File: src/rtl/uart_pkg.sv
// Shared definitions for the buffered UART transmitter.
//   DATA_BITS_OFFSET : added to the 2-bit dataBits field to get 5..8 data bits
//   parityMode_t     : encoding of the parityMode input
//   txState_t        : transmitter state encoding
//   frameDataBits()  : data bit count for a dataBits setting
//   parityBit()      : parity bit for a byte under a given frame format
package uart_pkg;

  localparam int DATA_BITS_OFFSET = 5;

  typedef enum logic [1:0] {
    PARITY_SPACE = 2'b00,
    PARITY_ODD   = 2'b01,
    PARITY_EVEN  = 2'b10,
    PARITY_MARK  = 2'b11
  } parityMode_t;

  typedef enum logic [2:0] {
    IDLE,
    START,
    DATA,
    PARITY,
    STOP,
    BREAK,
    GUARD
  } txState_t;

  function automatic logic [3:0] frameDataBits(input logic [1:0] dataBits);
    return 4'(dataBits) + 4'(DATA_BITS_OFFSET);
  endfunction

  // Only the bits that are actually sent take part in the parity.
  function automatic logic parityBit(input logic [7:0]  data,
                                     input logic [1:0]  dataBits,
                                     input parityMode_t mode);
    logic [7:0] masked;
    masked = data & (8'hFF >> (2'd3 - dataBits));
    case (mode)
      PARITY_EVEN: return ^masked;
      PARITY_ODD:  return ~^masked;
      PARITY_MARK: return 1'b1;
      default:     return 1'b0;
    endcase
  endfunction

endpackage

File: src/rtl/uart_tx_fifo.sv
// Byte FIFO feeding the UART transmitter.
//   clk, rst        : clock, asynchronous active-high reset
//   push, wrData    : write request and data (ignored when full or flushing)
//   pop, rdData     : read request; rdData shows the head entry combinationally
//   flush           : synchronous clear, takes priority over push and pop
//   full, empty     : occupancy flags
//   level           : number of stored entries (0..DEPTH)
module uart_tx_fifo #(
  parameter int DEPTH = 16,
  parameter int WIDTH = 8
) (
  input  logic                       clk,
  input  logic                       rst,
  input  logic                       push,
  input  logic [WIDTH-1:0]           wrData,
  input  logic                       pop,
  output logic [WIDTH-1:0]           rdData,
  input  logic                       flush,
  output logic                       full,
  output logic                       empty,
  output logic [$clog2(DEPTH):0]     level
);

  localparam int PTR_W = $clog2(DEPTH);

  logic [WIDTH-1:0] mem [DEPTH];
  logic [PTR_W-1:0] wrPtr;
  logic [PTR_W-1:0] rdPtr;
  logic [PTR_W:0]   count;
  logic             doPush;
  logic             doPop;

  assign full   = (count == (PTR_W+1)'(DEPTH));
  assign empty  = (count == '0);
  assign level  = count;
  assign rdData = mem[rdPtr];

  assign doPush = push && !full && !flush;
  assign doPop  = pop && !empty && !flush;

  // NOTE: state registers use non-blocking assignments so every flop samples
  // the pre-edge values; blocking here would create order-dependent races.
  always_ff @(posedge clk or posedge rst) begin
    if (rst) begin
      wrPtr <= '0;
      rdPtr <= '0;
      count <= '0;
    end else if (flush) begin
      wrPtr <= '0;
      rdPtr <= '0;
      count <= '0;
    end else begin
      // DEPTH is a power of two, so the pointers wrap on overflow.
      if (doPush) wrPtr <= wrPtr + PTR_W'(1);
      if (doPop)  rdPtr <= rdPtr + PTR_W'(1);
      case ({doPush, doPop})
        2'b10:   count <= count + (PTR_W+1)'(1);
        2'b01:   count <= count - (PTR_W+1)'(1);
        default: count <= count;
      endcase
    end
  end

  // NOTE: the storage array has no reset; entries are only read after being
  // written, and leaving it unreset lets it map onto plain RAM.
  always_ff @(posedge clk) begin
    if (doPush) mem[wrPtr] <= wrData;
  end

endmodule

File: src/rtl/uart_tx_buffered.sv
// Buffered UART transmitter: a byte FIFO in front of a serialiser with
// programmable frame format, bit period and line-break generation.
//   clk, rst       : clock, asynchronous active-high reset
//   tx             : serial output, idle high
//   dataBits       : data bits per frame minus 5
//   hasParity      : append a parity bit
//   parityMode     : 00 space, 01 odd, 10 even, 11 mark
//   extraStopBit   : send two stop bits
//   clockDivisor   : bit period minus one, in clk cycles
//   data, valid    : byte to enqueue and its write strobe
//   ready          : FIFO has room
//   flush          : empty the FIFO (frame in flight is unaffected)
//   breakReq       : hold the line low once the current frame is done
//   level          : FIFO occupancy
//   busy           : transmitter not idle
// Frame format and divisor are sampled when a byte leaves the FIFO, so input
// changes never disturb the frame being sent.
module uart_tx_buffered
  import uart_pkg::*;
#(
  parameter int CLOCK_DIVISOR_WIDTH = 24,
  parameter int FIFO_DEPTH          = 16
) (
  input  logic                           clk,
  input  logic                           rst,
  output logic                           tx,
  input  logic [1:0]                     dataBits,
  input  logic                           hasParity,
  input  logic [1:0]                     parityMode,
  input  logic                           extraStopBit,
  input  logic [CLOCK_DIVISOR_WIDTH-1:0] clockDivisor,
  input  logic [7:0]                     data,
  input  logic                           valid,
  output logic                           ready,
  input  logic                           flush,
  input  logic                           breakReq,
  output logic [$clog2(FIFO_DEPTH):0]    level,
  output logic                           busy
);

  localparam int DW = CLOCK_DIVISOR_WIDTH;

  logic       fifoFull;
  logic       fifoEmpty;
  logic       fifoPop;
  logic [7:0] fifoData;

  uart_tx_fifo #(
    .DEPTH (FIFO_DEPTH),
    .WIDTH (8)
  ) fifo (
    .clk    (clk),
    .rst    (rst),
    .push   (valid),
    .wrData (data),
    .pop    (fifoPop),
    .rdData (fifoData),
    .flush  (flush),
    .full   (fifoFull),
    .empty  (fifoEmpty),
    .level  (level)
  );

  assign ready = !fifoFull;

  txState_t      state,        stateNext;
  logic          txReg,        txNext;
  logic [DW-1:0] tickCount,    tickNext;
  logic [DW-1:0] divisorLatch, divisorNext;
  logic [7:0]    shiftReg,     shiftNext;
  logic [3:0]    bitsLeft,     bitsLeftNext;
  logic          parityLatch,  parityNext;
  logic          hasParLatch,  hasParNext;
  logic          stopLeft,     stopLeftNext;
  logic          bitDone;

  assign tx      = txReg;
  assign busy    = (state != IDLE);
  assign bitDone = (tickCount == divisorLatch);

  always_ff @(posedge clk or posedge rst) begin
    if (rst) begin
      state        <= IDLE;
      txReg        <= 1'b1;
      tickCount    <= '0;
      divisorLatch <= '0;
      shiftReg     <= '0;
      bitsLeft     <= '0;
      parityLatch  <= 1'b0;
      hasParLatch  <= 1'b0;
      stopLeft     <= 1'b0;
    end else begin
      state        <= stateNext;
      txReg        <= txNext;
      tickCount    <= tickNext;
      divisorLatch <= divisorNext;
      shiftReg     <= shiftNext;
      bitsLeft     <= bitsLeftNext;
      parityLatch  <= parityNext;
      hasParLatch  <= hasParNext;
      stopLeft     <= stopLeftNext;
    end
  end

  // tx is registered: txNext is the line level for the state being entered,
  // so the output changes on the same edge as the state.
  always_comb begin
    // NOTE: every output of this block gets a default first; a path that
    // leaves one unassigned would infer a latch.
    stateNext    = state;
    txNext       = txReg;
    tickNext     = bitDone ? '0 : tickCount + DW'(1);
    divisorNext  = divisorLatch;
    shiftNext    = shiftReg;
    bitsLeftNext = bitsLeft;
    parityNext   = parityLatch;
    hasParNext   = hasParLatch;
    stopLeftNext = stopLeft;
    fifoPop      = 1'b0;

    case (state)
      IDLE: begin
        txNext   = 1'b1;
        tickNext = '0;
        if (breakReq) begin
          stateNext   = BREAK;
          txNext      = 1'b0;
          divisorNext = clockDivisor;
        end else if (!fifoEmpty) begin
          fifoPop      = 1'b1;
          stateNext    = START;
          txNext       = 1'b0;
          divisorNext  = clockDivisor;
          shiftNext    = fifoData;
          bitsLeftNext = frameDataBits(dataBits);
          parityNext   = parityBit(fifoData, dataBits, parityMode_t'(parityMode));
          hasParNext   = hasParity;
          stopLeftNext = extraStopBit;
        end
      end

      START: begin
        if (bitDone) begin
          stateNext = DATA;
          txNext    = shiftReg[0];
        end
      end

      // bitsLeft counts the bit on the line plus those still to come.
      DATA: begin
        if (bitDone) begin
          if (bitsLeft > 4'd1) begin
            shiftNext    = shiftReg >> 1;
            txNext       = shiftReg[1];
            bitsLeftNext = bitsLeft - 4'd1;
          end else if (hasParLatch) begin
            stateNext = PARITY;
            txNext    = parityLatch;
          end else begin
            stateNext = STOP;
            txNext    = 1'b1;
          end
        end
      end

      PARITY: begin
        if (bitDone) begin
          stateNext = STOP;
          txNext    = 1'b1;
        end
      end

      STOP: begin
        if (bitDone) begin
          if (stopLeft) stopLeftNext = 1'b0;
          else          stateNext    = IDLE;
        end
      end

      BREAK: begin
        txNext   = 1'b0;
        tickNext = '0;
        if (!breakReq) begin
          stateNext = GUARD;
          txNext    = 1'b1;
        end
      end

      GUARD: begin
        if (bitDone) stateNext = IDLE;
      end

      default: begin
        stateNext = IDLE;
        txNext    = 1'b1;
      end
    endcase
  end

endmodule

File: config.mk
export PLATFORM = asap7
export DESIGN_NAME = uart_tx_buffered
export DESIGN_NICKNAME = d
export VERILOG_FILES = /design/src/rtl/uart_pkg.sv /design/src/rtl/uart_tx_fifo.sv /design/src/rtl/uart_tx_buffered.sv
export SDC_FILE = /design/constraint.sdc
export NUM_CORES = 1
export LEC_CHECK = 0
export BUFFER_PORTS_ARGS = -buffer_cell BUFx3_ASAP7_75t_R
export CAP_MARGIN = 20
export CORE_ASPECT_RATIO = 1.1
export CORE_MARGIN = 0.5
export CORE_UTILIZATION = 55
export CORNER = TC
export DETAILED_ROUTE_END_ITERATION = 8
export PLACE_DENSITY = 0.75
export SYNTH_ARGS = -nofsm -noshare
export SYNTH_HDL_FRONTEND = slang
export SYNTH_SLANG_ARGS = --single-unit
File: constraint.sdc
# times in ps, capacitances in fF
create_clock -name clk -period 1350 [get_ports clk]
set_input_delay 270 -clock clk [delete_from_list [all_inputs] [get_ports clk]]
set_output_delay 270 -clock clk [all_outputs]
set_load 1 [all_outputs]
=== Word level (Yosys, flattened, before mapping) ===
Memory sizes are Yosys's and may differ from the RTL's.
Index checks and enable logic that the tools add are counted.

* Add/subtract/negate cells: 8
* Multipliers: 0
* Div/mod/pow operators: 0
* Magnitude comparators: 1
* Eq/ne operators: 26
* Shift-type cells: 1
* Muxes and demuxes: 51
* Bitwise gates (word level): 4
* Reductions and logical operators: 25

{| class="wikitable"
|+ Operator list
! cell !! count
|-
| 24-bit two-way mux || 4
|-
| 3-bit two-way mux || 11
|-
| 4-bit two-way mux || 8
|-
| 8-bit two-way mux || 4
|-
| 24-bit by 1-bit adder with 24-bit output, second input constant || 1
|-
| 24-bit equality test || 1
|-
| 2-bit inequality test, second input constant || 12
|-
| 3-bit one-hot mux with 7 select lines || 1
|-
| 1-bit two-way mux || 16
|-
| 8-bit one-hot mux with 2 select lines || 1
|-
| 5-bit one-hot mux with 2 select lines || 1
|-
| 3-bit equality test, second input constant || 3
|-
| 9-bit AND reduction || 1
|-
| 4-bit by 1-bit adder with 4-bit output, second input constant || 2
|-
| 8-bit AND || 1
|-
| 4-bit one-hot mux with 2 select lines || 1
|-
| 4-bit AND reduction || 2
|-
| 2-bit nonzero test || 4
|-
| 8-bit XNOR reduction || 1
|-
| 8-bit parity || 1
|-
| 8-bit by 2-bit >> shifter with 8-bit output, first input constant || 1
|-
| 2-bit equality test, second input constant || 3
|-
| 3-bit by 2-bit equality test with 1-bit output, second input constant || 2
|-
| 1-bit one-hot mux with 6 select lines || 1
|-
| other kinds (23) || 33
|}

* Bits in registers: 80
* Latch bits: 0
* RAM bits: 128
* Memory bits (read-only): 0
* Input port bits: 43
* Output and inout port bits: 8
* Memories: 1

{| class="wikitable"
|+ Memories
! memory !! depth !! width !! rd ports !! clocked after Yosys merged registers in !! write ports !! line !! source
|-
| fifo.mem || 16 || 8 || 1 || 0 || 1 || uart_tx_fifo.sv:26 || <nowiki>logic [WIDTH-1:0] mem [DEPTH];</nowiki>
|}

=== Logic depth before layout (Yosys ltp) ===
Gate-level depths: netlist (run 1).

* Depth in word-level cells: 9
* Depth in mapped cells: 14
* Depth with buffers taken out: 12

=== Hierarchy ===
From an unflattened synthesis (run 1), not the netlist that was laid out.

* Cell total of the unflattened synthesis: 1182
* Area total of the unflattened synthesis: 159.607 um2

{| class="wikitable"
|+ Modules (own cells, without submodules)
! module !! times used !! cells each !! area each (um2)
|-
| uart_tx_fifo || 1 || 812 || 103.460
|-
| uart_tx_buffered || 1 || 370 || 56.148
|}

=== Least setup slack after synthesis (run 1) ===
Ideal clock, no wire load.

* Path kind: input to register
* Start: input breakReq
* End: register fifo.count[3], in the netlist fifo.level[3]
* Library setup time: 18.8 ps
* Data arrival time: 587.7 ps
* Required time: 1331.2 ps
* Slack: 743.6 ps
* Stages on the path: 12
* Buffers on the path: 1
* Path through: AO21x1 > OR2x2 > BUFx2 > OR3x1 > INVx1 > FAx1 > FAx1 > AND3x1 > INVx1 > AND2x2 > XNOR2x2 > AND2x2

* Word-level cells in the longest chain between the ends: 7
* Elaborated cells between the ends (all ways): 9
* Those cells by class: eq/ne (2); mux (4); reduce/logical (3)

{| class="wikitable"
|+ RTL lines
! item !! line !! source
|-
| start, declared || uart_tx_buffered.sv:36 || <nowiki>input logic breakReq,</nowiki>
|-
| 1-bit two-way mux * || uart_tx_buffered.sv:125 || <nowiki>if (breakReq) begin</nowiki>
|-
| 1-bit two-way mux * || uart_tx_buffered.sv:121 || <nowiki>case (state)</nowiki>
|-
| 1-bit logical AND * (2 in series) || uart_tx_fifo.sv:39 || <nowiki>assign doPop = pop && !empty && !flush;</nowiki>
|-
| 2-bit by 1-bit equality test with 1-bit output or 2-bit equality test (tied branches) || uart_tx_fifo.sv:56 || <nowiki>case ({doPush, doPop})</nowiki>
|-
| 5-bit one-hot mux with 2 select lines || uart_tx_fifo.sv:56 ||
|-
| 5-bit two-way mux || uart_tx_fifo.sv:48 || <nowiki>end else if (flush) begin</nowiki>
|-
| end signal, assigned || uart_tx_fifo.sv:57 || <nowiki>2'b10: count <= count + (PTR_W+1)'(1);</nowiki>
|-
| end signal, assigned || uart_tx_fifo.sv:58 || <nowiki>2'b01: count <= count - (PTR_W+1)'(1);</nowiki>
|-
| end signal, assigned || uart_tx_fifo.sv:59 || <nowiki>default: count <= count;</nowiki>
|-
| end, declared || uart_tx_fifo.sv:29 || <nowiki>logic [PTR_W:0] count;</nowiki>
|}

Every way passes the cells marked *; elsewhere a longest branch is shown, timed or not.
A chain may end at the register's enable or synchronous reset.

=== Worst setup path in the final report (run 1) ===
* Start: register state[0]
* End: output busy

* Word-level cells in the longest chain between the ends: 1

{| class="wikitable"
|+ RTL lines
! item !! line !! source
|-
| start, declared || uart_tx_buffered.sv:66 || <nowiki>txState_t state, stateNext;</nowiki>
|-
| start signal, assigned || uart_tx_buffered.sv:93 || <nowiki>state <= stateNext;</nowiki>
|-
| 3-bit nonzero test || uart_tx_buffered.sv:78 || <nowiki>assign busy = (state != IDLE);</nowiki>
|-
| end, declared || uart_tx_buffered.sv:38 || <nowiki>output logic busy</nowiki>
|}

No other way between the ends.

==> summary.txt, run 1 <==
Setup path
  – Reg-to-reg startpoint: tickCount[0]
  – Setup crit start kind: flip-flop
  – R2R Setup Slk: between 800 and 900 ps
  – CP arrival: about 300 ps
  – R2r endpoint: tickCount[23]
  – Worst path slowest cell: DFFASRHQNx1
  – WP buf/inv: 1
  – Required @ worst endpoint: about 1100 ps
  – CP Cell Sequence: NAND2x1 > OR2x2 > BUFx3
  – Endpoint class of the critical path: output pin
  – Crit Path Max Fanout: 11
  – FF-to-FF path depth: 10
  – Family with the most delay on the worst path: flip-flops
  – CP Class: flip-flop to output pin
  – Slowest stage delay, CP: between 90 and 100 ps

Cells and area
  – Layout cell share with drive strength beyond 1: between 30% and 40%
  – Commonest non-fill, non-tap cells in the layout: NAND2x1, OA21x2, DFFHQNx1
  – N_diodes: 0
  – Most common cell after layout, fill and taps aside: NAND2x1
  – NumNets Final: 1,266
  – Area growth, synth to finish: 7.91%
  – Non-filler cells, final: roughly 1,400

Place
  – Placed Cells: about 1,300
  – DP HPWL: around 1.8 mm
  – Final GP Congestion: roughly 0.58
  – Port bufs: 50

Floorplan
  – FP Rows: 64
  – Io pins: 51
  – CORE AREA: between 200 and 300 um^2
  – Die height: around 18 um
  – Die X: between 15 and 20 um
  – Die area: approximately 310 um^2
  – Initial Utilization: a little under three fifths

Yosys
  – Syn avg cell area: roughly 0.13 um^2
  – Register area share after synthesis: around 44%
  – XOR/XNOR Fraction of Synth Area: 4.41%
  – #FFs+latches synth: approximately 210
  – Most area-hungry cell type in the Yosys netlist: DFFHQNx1
  – Area share of fa/ha/maj cells after synthesis: 0.268%
  – Synth unique cells: 29
  – Yosys top cell area share: between 20% and 30%
  – Largest family of logic cells by synthesized area: compound AO/OA/AOI/OAI gates
  – Synth Instances: approximately 1,100
  – Simple-gate share of the synthesized area: between 20 and 25%
  – Complex-gate fraction of the synthesized area: between 20% and 30%
  – Post-Syn Area: 153 um^2
  – YS warnings: 1
  – Main area contributors after synthesis: DFFHQNx1, DFFASRHQNx1, NAND2x1

Global route
  – Largest net degree at the start of global routing: approximately 110
  – Total GRT Usage: approximately 11%
  – Total gr overflow: 0
  – First-pass GRT wire length: approximately 4.5 mm
  – Vias in the first global route: ~9,000

Timing
  – Sum Neg Setup Slack: 0 ps
  – RSZ-0062 raised after global routing: false
  – Fin crit share: 42.4%
  – Final setup viols: 0
  – Worst Tran Pin Value: about 270 ps
  – Clock skew: ~7.6 ps
  – Final Hold Fails: 0
  – Worst slew margin relative to its limit: 14.4%
  – Crit path time final: roughly 570 ps
  – Slew Limit Fails: 0
  – Max Clk Rate: approximately 1700 MHz
  – Min Hold Slack: 55.1 ps

Power
  – Power per Cell Area: about 3500 mW/mm^2
  – P_leak: ~140 nW
  – Maximum vdd drop: approximately 0.0022 V

Clock network
  – CTS resizes: 0
  – Clock buffer depth: 3
  – Clock sink total: between 200 and 250
  – Insertion delay to the later sink of the worst-skew pair: approximately 97 ps
  – Cts bufs inserted: 25
  – CTS tree: done
  – Postcts setup bufs: 0
  – CTS H-tree depth: 1
  – CTS root buf: BUFx4
  – Reg clk slew, reported paths: ~15 ps
  – CTS Hold Bufs: 0

Route
  – DR vias: 9,974
  – Total Wirelength: between 2 and 3 mm
  – Post-route DRC: 0
  – Drt pass-1 iters: 4
  – Vias per cell: 7.33
  – Wire per inst: between 2 and 2.5 um
  – ANT nets after route: 0
  – DRT iter0 DRCs: 232

Min path
  – Min-Delay Path Class: flip-flop to flip-flop
  – Hold path cells: 1
  – Hold_sp: fifo.mem[5][6]
  – WHS Endpoint: fifo.mem[5][6]

Run
  – Max cap viols: 0

Run status
  – Status: finished clean
## metrics by stage
step                utilization, %  power (mW)  setup WS (ps)  cell area, um^2
floorplan                        -       0.434            744              156
global placement              58.2       0.452            729              159
detailed placement            58.2       0.453            723              159
CTS                           60.2       0.585            777              165
global route                  60.2       0.602            765              165
finish                        60.2       0.584            778              165
## layer usage
| layer | share of wire [%] | vias up | wire, um | global-route usage [%] |
|---|---|---|---|---|
| M3 | 50 | 483 | 1400 | 22.1 |
| M5 | 2.0 | 0 | 56 | 1.74 |
| M4 | 8.9 | 80 | 249 | 2.16 |
| M7 | 0 | - | 0 | 0 |
| M1 | - | 3869 | - | - |
| M2 | 39 | 5542 | 1080 | 26.7 |
| M6 | 0 | 0 | 0 | 0 |
## final cells by class
cell class,instances,area (um^2)
fillers,1428,109
multi-input cells,748,75.0
flip-flops and latches,208,67.7
clock buffers,34,5.13
repair buffers,54,4.78
inverters,104,4.56
well taps,128,3.73
tie cells,80,3.50
clock inverters,5,0.277
## worst register-to-register path, stage delays in order (launching register included)
cell         delay, ps
DFFASRHQNx1         81
OR5x1               63
OR5x1               69
OR5x1               65
OR3x1               44
OR3x1               43
OR3x1               41
OR2x2               34
OR3x1               36
XOR2x2              36
AND2x2              19
## synthesized netlist by cell type
master / count
NAND2x1: 226
OA21x2: 154
DFFHQNx1: 128
INVx1: 104
DFFASRHQNx1: 80
BUFx2: 73
OA211x2: 70
AO21x1: 62
AND3x1: 38
OR3x1: 31
XOR2x2: 31
NOR2x1: 29
AND2x2: 27
OR2x2: 13
OA33x2: 11
OAI21x1: 11
XNOR2x2: 11
AOI21x1: 8
OR4x1: 8
OR5x1: 5
AND4x1: 3
AO32x1: 2
FAx1: 2
OAI22x1: 2
AND5x1: 1
AO22x1: 1
AOI221x1: 1
OA31x2: 1
TIEHIx1: 1
## worst max path at each step
stage	startpoint	endpoint	cells past startpoint
floorplan	breakReq	fifo.level[3]	12
global placement	breakReq	fifo.level[3]	12
detailed placement	breakReq	fifo.level[3]	12
CTS	state[0]	busy	3
global route	state[0]	busy	3
finish	state[0]	busy	3
## registers in the layout, indices dropped and copies added, names as in the netlist
name	cells
tx	1
fifo.level	5
stopLeft	1
fifo.wrPtr	4
fifo.rdPtr	4
fifo.mem	128
state	3
shiftReg	8
hasParLatch	1
parityLatch	1
divisorLatch	24
bitsLeft	4
tickCount	24
## kinds of logic (layout without fill, tap and decap cells)
family | after synthesis | count (layout)
other | 1 | 80
AND/OR/NAND/NOR | 381 | 381
AO/OA/AOI/OAI | 323 | 323
flip-flops | 208 | 208
buffers and inverters | 177 | 197
XOR/XNOR | 42 | 42
adder cells (fa/ha/maj) | 2 | 2
## power by group
part,switching (mW),leakage (nW),internal [mW]
sequential,0.0306,40.9,0.223
combinational,0.0851,91.5,0.111
clock,0.0626,7.00,0.0716
Power figures use the tool's default switching activity.
==> inputs of run 2 (changes only) <==
PLACE_DENSITY = 0.77   (was 0.75)
clock period = 515 ps   (was 1350 ps; I/O delays follow)
==> run 2 against run 1 <==
Global-route usage increased by 0.13 points. Clock skew increased by 0.53 ps. Core utilization increased by 0.85 points.
==> summary.txt, run 2 (synthesis gave the netlist of run 1 again) <==
Global route
  – Total gr overflow: 0 (unchanged)
  – Vias in the first global route: 9,171 (+1.4%)
  – Total GRT Usage: 10.9% (+0.13 points)
  – Largest net degree at the start of global routing: 73 (-33%)
  – First-pass GRT wire length: 4.50 mm (+1.1%)

Cells and area
  – Finished layout cell area: 167 um^2 (+1.4%)
  – Most common cell after layout, fill and taps aside: NAND2x1
  – Top Registers: fifo.mem: 128 flops, divisorLatch: 24 flops, tickCount: 24 flops
  – Layout cell share with drive strength beyond 1: 34.6% (+1.5 points)
  – Largest reg by FF count: fifo.mem
  – NumNets Final: 1,286 (+1.6%)
  – Final Core Density: 61.1% (+0.85 points)
  – Max FFs per register: 128 (unchanged)
  – N_diodes: 0 (unchanged)
  – Area growth, synth to finish: 9.43%
  – Commonest non-fill, non-tap cells in the layout: NAND2x1, OA21x2, DFFHQNx1

Timing
  – Max Clk Rate: about 2000 MHz
  – Crit path time final: ~500 ps
  – Fin crit share: 97.2%
  – Clock skew: 8.16 ps (+0.527 ps)
  – Final Hold Fails: 0 (unchanged)
  – Sum Neg Setup Slack: 0 ps (unchanged)
  – Worst slew margin relative to its limit: 14.4% (about the same)
  – Slew Limit Fails: 0 (unchanged)
  – Worst Tran Pin Value: 274 ps (+0.00147 ps)
  – Final setup viols: 0 (unchanged)
  – Worst setup margin: 14.5 ps (-764 ps)
  – RSZ-0062 raised after global routing: false

Route
  – Total Wirelength: 2.83 mm (+1.2%)
  – Vias per cell: 7.32 (-0.17%)
  – Drt pass-1 iters: 4 (unchanged)
  – Wire per inst: 2.04 um (-0.50%)
  – ANT nets after route: 0 (unchanged)
  – DRT iter0 DRCs: 216 (-6.9%)
  – Post-route DRC: 0 (unchanged)
  – DR vias: 10,125 (+1.5%)

Floorplan
  – Die X: 16.9 um (unchanged)
  – Die area: 312 um^2 (unchanged)
  – CORE AREA: 273 um^2 (unchanged)
  – FP Rows: 64 (unchanged)
  – Initial Utilization: 55.8% (unchanged)
  – Io pins: 51 (unchanged)
  – Die height: 18.5 um (unchanged)

Place
  – Port bufs: 50 (unchanged)
  – Final GP Congestion: 0.574 (-0.78%)
  – Pre-CTS setup slack: 17.8 ps (-705 ps)
  – Post-DP Area: 161 um^2 (+1.2%)
  – DP HPWL: 1.91 mm (+4.0%)

Clock network
  – Postcts setup bufs: 0 (unchanged)
  – Clock sink total: 208 (unchanged)
  – CTS tree: done
  – Cts bufs inserted: 25 (unchanged)
  – Insertion delay to the later sink of the worst-skew pair: 100 ps (+3 ps)
  – CTS Hold Bufs: 0 (unchanged)
  – Reg clk slew, reported paths: 17 ps (+2 ps)
  – CTS root buf: BUFx4
  – Clock buffer depth: 3 (unchanged)
  – CTS H-tree depth: 1 (unchanged)
  – CTS resizes: 0 (unchanged)

Min path
  – Min-Delay Path Class: input port to asynchronous set/reset pin

Setup path
  – Worst Setup SP: tickCount[4]
  – Crit Path Max Fanout: 5 (-6)
  – R2R Setup Slk: 14 ps (-787 ps)
  – CP endpoint: tickCount[23]
  – FF-to-FF path depth: 10 (unchanged)
  – CP arrival: 579 ps (+277 ps)
  – R2r endpoint: tickCount[23]
  – Setup crit start kind: flip-flop
  – CP Class: flip-flop to flip-flop
  – Required @ worst endpoint: 594 ps (-486 ps)
  – Reg-to-reg startpoint: tickCount[4]
  – Endpoint class of the critical path: flip-flop

Power
  – P_leak: 144 nW (+3.1%)
  – Total power: 1.56 mW (+170%)
  – Power per Cell Area: 9360 mW/mm^2 (+160%)
  – Maximum vdd drop: 0.00471 V (+120%)

Run
  – Max cap viols: 0 (unchanged)

Run status
  – Status: finished clean
[run 2: changes by cell type in the layout (fill, tap and decap cells not counted)]
| cell | before | now |
|---|---|---|
| BUFx3 | 53 | 71 |
| INVx3 | 2 | 1 |
| BUFx8 | 22 | 23 |
| BUFx2 | 3 | 8 |
| INVx1 | 106 | 103 |
| BUFx4f | 3 | 7 |
| BUFx6f | 1 | 2 |
| BUFx4 | 5 | 3 |
[run 2: worst min-delay path by stage]
| stage | from | to | slack (ps) | cells past startpoint |
|---|---|---|---|---|
| after detailed placement | fifo.mem[5][5] | fifo.mem[5][5] | 55 | 1 |
| after floorplan | fifo.mem[5][5] | fifo.mem[5][5] | 54 | 1 |
| after CTS | rst | state[0] | 3 | 2 |
| after global placement | fifo.mem[5][5] | fifo.mem[5][5] | 55 | 1 |
| after global routing | rst | state[2] | 2 | 2 |
| final | rst | state[0] | 6 | 2 |
[run 2: cell type report]
cell class	count	area, um^2
clock buffers	41	5.73
clock inverters	1	0.0729
fillers	1397	106
inverters	104	4.56
multi-input cells	748	75.0
flip-flops and latches	208	67.7
well taps	128	3.73
tie cells	80	3.50
repair buffers	74	6.71
[run 2: report_power, final]
part / switching [mW] / internal, mW / total [mW] / leakage, nW
clock network: 0.168 / 0.201 / 0.369 / 7.43
logic: 0.240 / 0.304 / 0.544 / 95.4
registers: 0.0659 / 0.584 / 0.650 / 40.9
total: 0.474 / 1.09 / 1.56 / 144
[run 2: metal layers]
layer / GRT usage (%) / vias up / routed length, um
M6: 0 / 0 / 0
M5: 1.82 / 0 / 63
M2: 26.5 / 5622 / 1070
M4: 1.84 / 70 / 234
M3: 23.0 / 521 / 1460
M1: - / 3912 / -
M7: 0 / - / 0
[run 2: per-stage QoR]
stage               std cells  hold slack [ps]
floorplan                1213             53.5
global placement         1342             54.9
detailed placement       1342             55.3
CTS                      1384             3.39
global route             1384             1.57
finish                   1384             5.52
[run 2: critical path: stages, from the launching register on]
cell and delay [ps]:
DFFASRHQNx1 71, OR5x1 60, OR5x1 55, OR5x1 51, OR3x1 42, OR3x1 41
OR3x1 39, OR2x2 33, OR3x1 35, XOR2x2 35, AND2x2 19
==> inputs of run 3 (changes only) <==
CORE_UTILIZATION = 56   (was 55)
PLACE_DENSITY = 0.79   (was 0.77)
RECOVER_POWER = 100   (was not set)
==> run 3 against run 2 <==
Largest cell class unchanged. Global-route usage shrank 0.18 points. Via count decreased by 0.15%. Sequential cell count is the same. Sequential share of layout area is essentially flat.
==> summary.txt, run 3 (synthesis gave the netlist of run 1 again) <==
Clock network
  – CTS root buf: BUFx4
  – CTS H-tree depth: 1 (unchanged)
  – CTS tree: done
  – Cts bufs inserted: 25 (unchanged)
  – CTS resizes: 0 (unchanged)
  – Reg clk slew, reported paths: 16 ps (about the same)
  – Insertion delay to the later sink of the worst-skew pair: 98 ps (-2 ps)
  – Clock sink total: 208 (unchanged)
  – Postcts setup bufs: 0 (unchanged)
  – CTS Hold Bufs: 0 (unchanged)
  – Clock buffer depth: 3 (unchanged)

Timing
  – Crit path time final: 504 ps (+3.65 ps)
  – Sum Neg Setup Slack: 0 ps (unchanged)
  – Max Clk Rate: 1980 MHz (-0.72%)
  – Final Hold Fails: 0 (unchanged)
  – Worst Tran Pin Value: 287 ps (+13.7 ps)
  – Final setup viols: 0 (unchanged)
  – RSZ-0062 raised after global routing: false
  – Slew Limit Fails: 0 (unchanged)
  – Fin crit share: 97.9% (+0.71 points)
  – Worst slew margin relative to its limit: 10.2% (-4.3 points)
  – Min Hold Slack: 27.4 ps (+21.9 ps)
  – Clock skew: 7.84 ps (-0.322 ps)

Min path
  – Min-Delay Path Class: input port to flip-flop

Global route
  – Vias in the first global route: 9,070 (-1.1%)
  – Total gr overflow: 0 (unchanged)
  – Total GRT Usage: 10.8% (-0.18 points)
  – First-pass GRT wire length: 4.41 mm (-2.0%)
  – Largest net degree at the start of global routing: 109 (+49%)

Place
  – DP HPWL: 1.82 mm (-4.3%)
  – Final GP Congestion: 0.560 (-2.3%)
  – Port bufs: 50 (unchanged)

Route
  – Routed M4 length: 237 um (+1.3%)
  – M3 wire len: 1.38 mm (-6.0%)
  – Post-route DRC: 0 (unchanged)
  – DR vias: 10,110 (-0.15%)
  – Wire per inst: 1.97 um (-3.5%)
  – ANT nets after route: 0 (unchanged)
  – Drt pass-1 iters: 4 (unchanged)
  – Total Wirelength: 2.72 mm (-3.8%)
  – DRT iter0 DRCs: 256 (+19%)
  – Routed M2 length: 1.04 mm (-2.5%)
  – Vias per cell: 7.33 (+0.14%)

Power
  – Maximum vdd drop: 0.00536 V (+14%)
  – P_leak: 143 nW (-0.42%)
  – Power per Cell Area: 9440 mW/mm^2 (+0.81%)

Setup path
  – CP Class: flip-flop to flip-flop
  – Setup crit start kind: flip-flop
  – Crit Path Max Fanout: 5 (unchanged)
  – CP arrival: 582 ps (+3 ps)
  – Endpoint class of the critical path: flip-flop
  – Required @ worst endpoint: 593 ps (about the same)

Run status
  – Status: finished clean

Cells and area
  – Commonest non-fill, non-tap cells in the layout: NAND2x1, OA21x2, DFFHQNx1
  – Multi-input logic area: 75.0 um^2 (unchanged)
  – # fillers: 1,393 (-0.29%)
  – Most common cell after layout, fill and taps aside: NAND2x1
  – NumNets Final: 1,281 (-0.39%)
  – Layout cell share with drive strength beyond 1: 34.4% (-0.18 points)
  – Max FFs per register: 128 (unchanged)
  – Register area: 67.7 um^2 (unchanged)
  – Top Registers: fifo.mem: 128 flops, divisorLatch: 24 flops, tickCount: 24 flops
  – Largest reg by FF count: fifo.mem
  – N_diodes: 0 (unchanged)
  – Area growth, synth to finish: 9.36% (about the same)

Run
  – Max cap viols: 0 (unchanged)

Floorplan
  – Die area: 307 um^2 (-1.7%)
  – FP Rows: 63 (-1.6%)
  – CORE AREA: 266 um^2 (-2.6%)
  – Die X: 16.7 um (-0.84%)
  – Die height: 18.3 um (-0.84%)
  – Initial Utilization: 57.3% (+1.5 points)
  – Io pins: 51 (unchanged)
-- run 3: cell count changes in the layout (fill, tap and decap cells not counted), sizes merged --
cell and delta:
BUF -3, INV +1
-- run 3: metal layers --
metal  global-route usage [%]  share of wire, %
M2                       26.4                38
M6                          0                 0
M3                       22.5                51
M4                       1.63               8.7
M7                          0                 0
M5                       1.96               2.4
-- run 3: area by class of cell --
| cell class | instances | share of cell area [%] |
|---|---|---|
| clock buffer | 43 | 3.69 |
| clock inverter | 2 | 0.0874 |
| inverter | 104 | 2.73 |
| multi-input combinational | 748 | 45.0 |
| sequential | 208 | 40.5 |
| tap | 126 | 2.20 |
| tie | 80 | 2.10 |
| timing repair buffer | 69 | 3.70 |
-- run 3: where the power goes --
| part | switching (mW) | internal, mW | leakage [nW] |
|---|---|---|---|
| Combinational | 0.237 | 0.300 | 94.1 |
| Clock | 0.171 | 0.218 | 8.13 |
| Sequential | 0.0646 | 0.584 | 40.9 |
-- run 3: metrics by stage --
stage                     power (mW)  setup WS (ps)  util, %  std cells  area [um^2]
final                           1.57           10.8     62.6       1380          167
after floorplan                 1.14          0.674        -       1213          156
after CTS                       1.58           12.1     62.8       1380          167
after detailed placement        1.20           15.1     60.4       1335          161
after global placement          1.19           23.0     60.4       1335          161
after global routing            1.63          0.698     62.6       1380          167
-- run 3: critical path, stage by stage (launching register included) --
cell         delay, ps
DFFASRHQNx1         70
OR5x1               59
OR5x1               55
OR5x1               52
OR3x1               43
OR3x1               42
OR3x1               40
OR2x2               33
OR3x1               35
XOR2x2              35
AND2x2              19
-- run 3: final timing paths --
check / from / to / slack [ps] / depth (start not counted)
max in group asynchronous: rst / divisorLatch[3] / 255 / 3
setup / recovery: tickCount[4] / tickCount[23] / 11 / 10
hold / removal: clockDivisor[20] / divisorLatch[20] / 27 / 2
hold reg to reg: fifo.mem[5][6] / fifo.mem[5][6] / 55 / 1
min in group asynchronous: rst / bitsLeft[3] / 75 / 2
setup reg to reg: tickCount[4] / tickCount[23] / 11 / 10
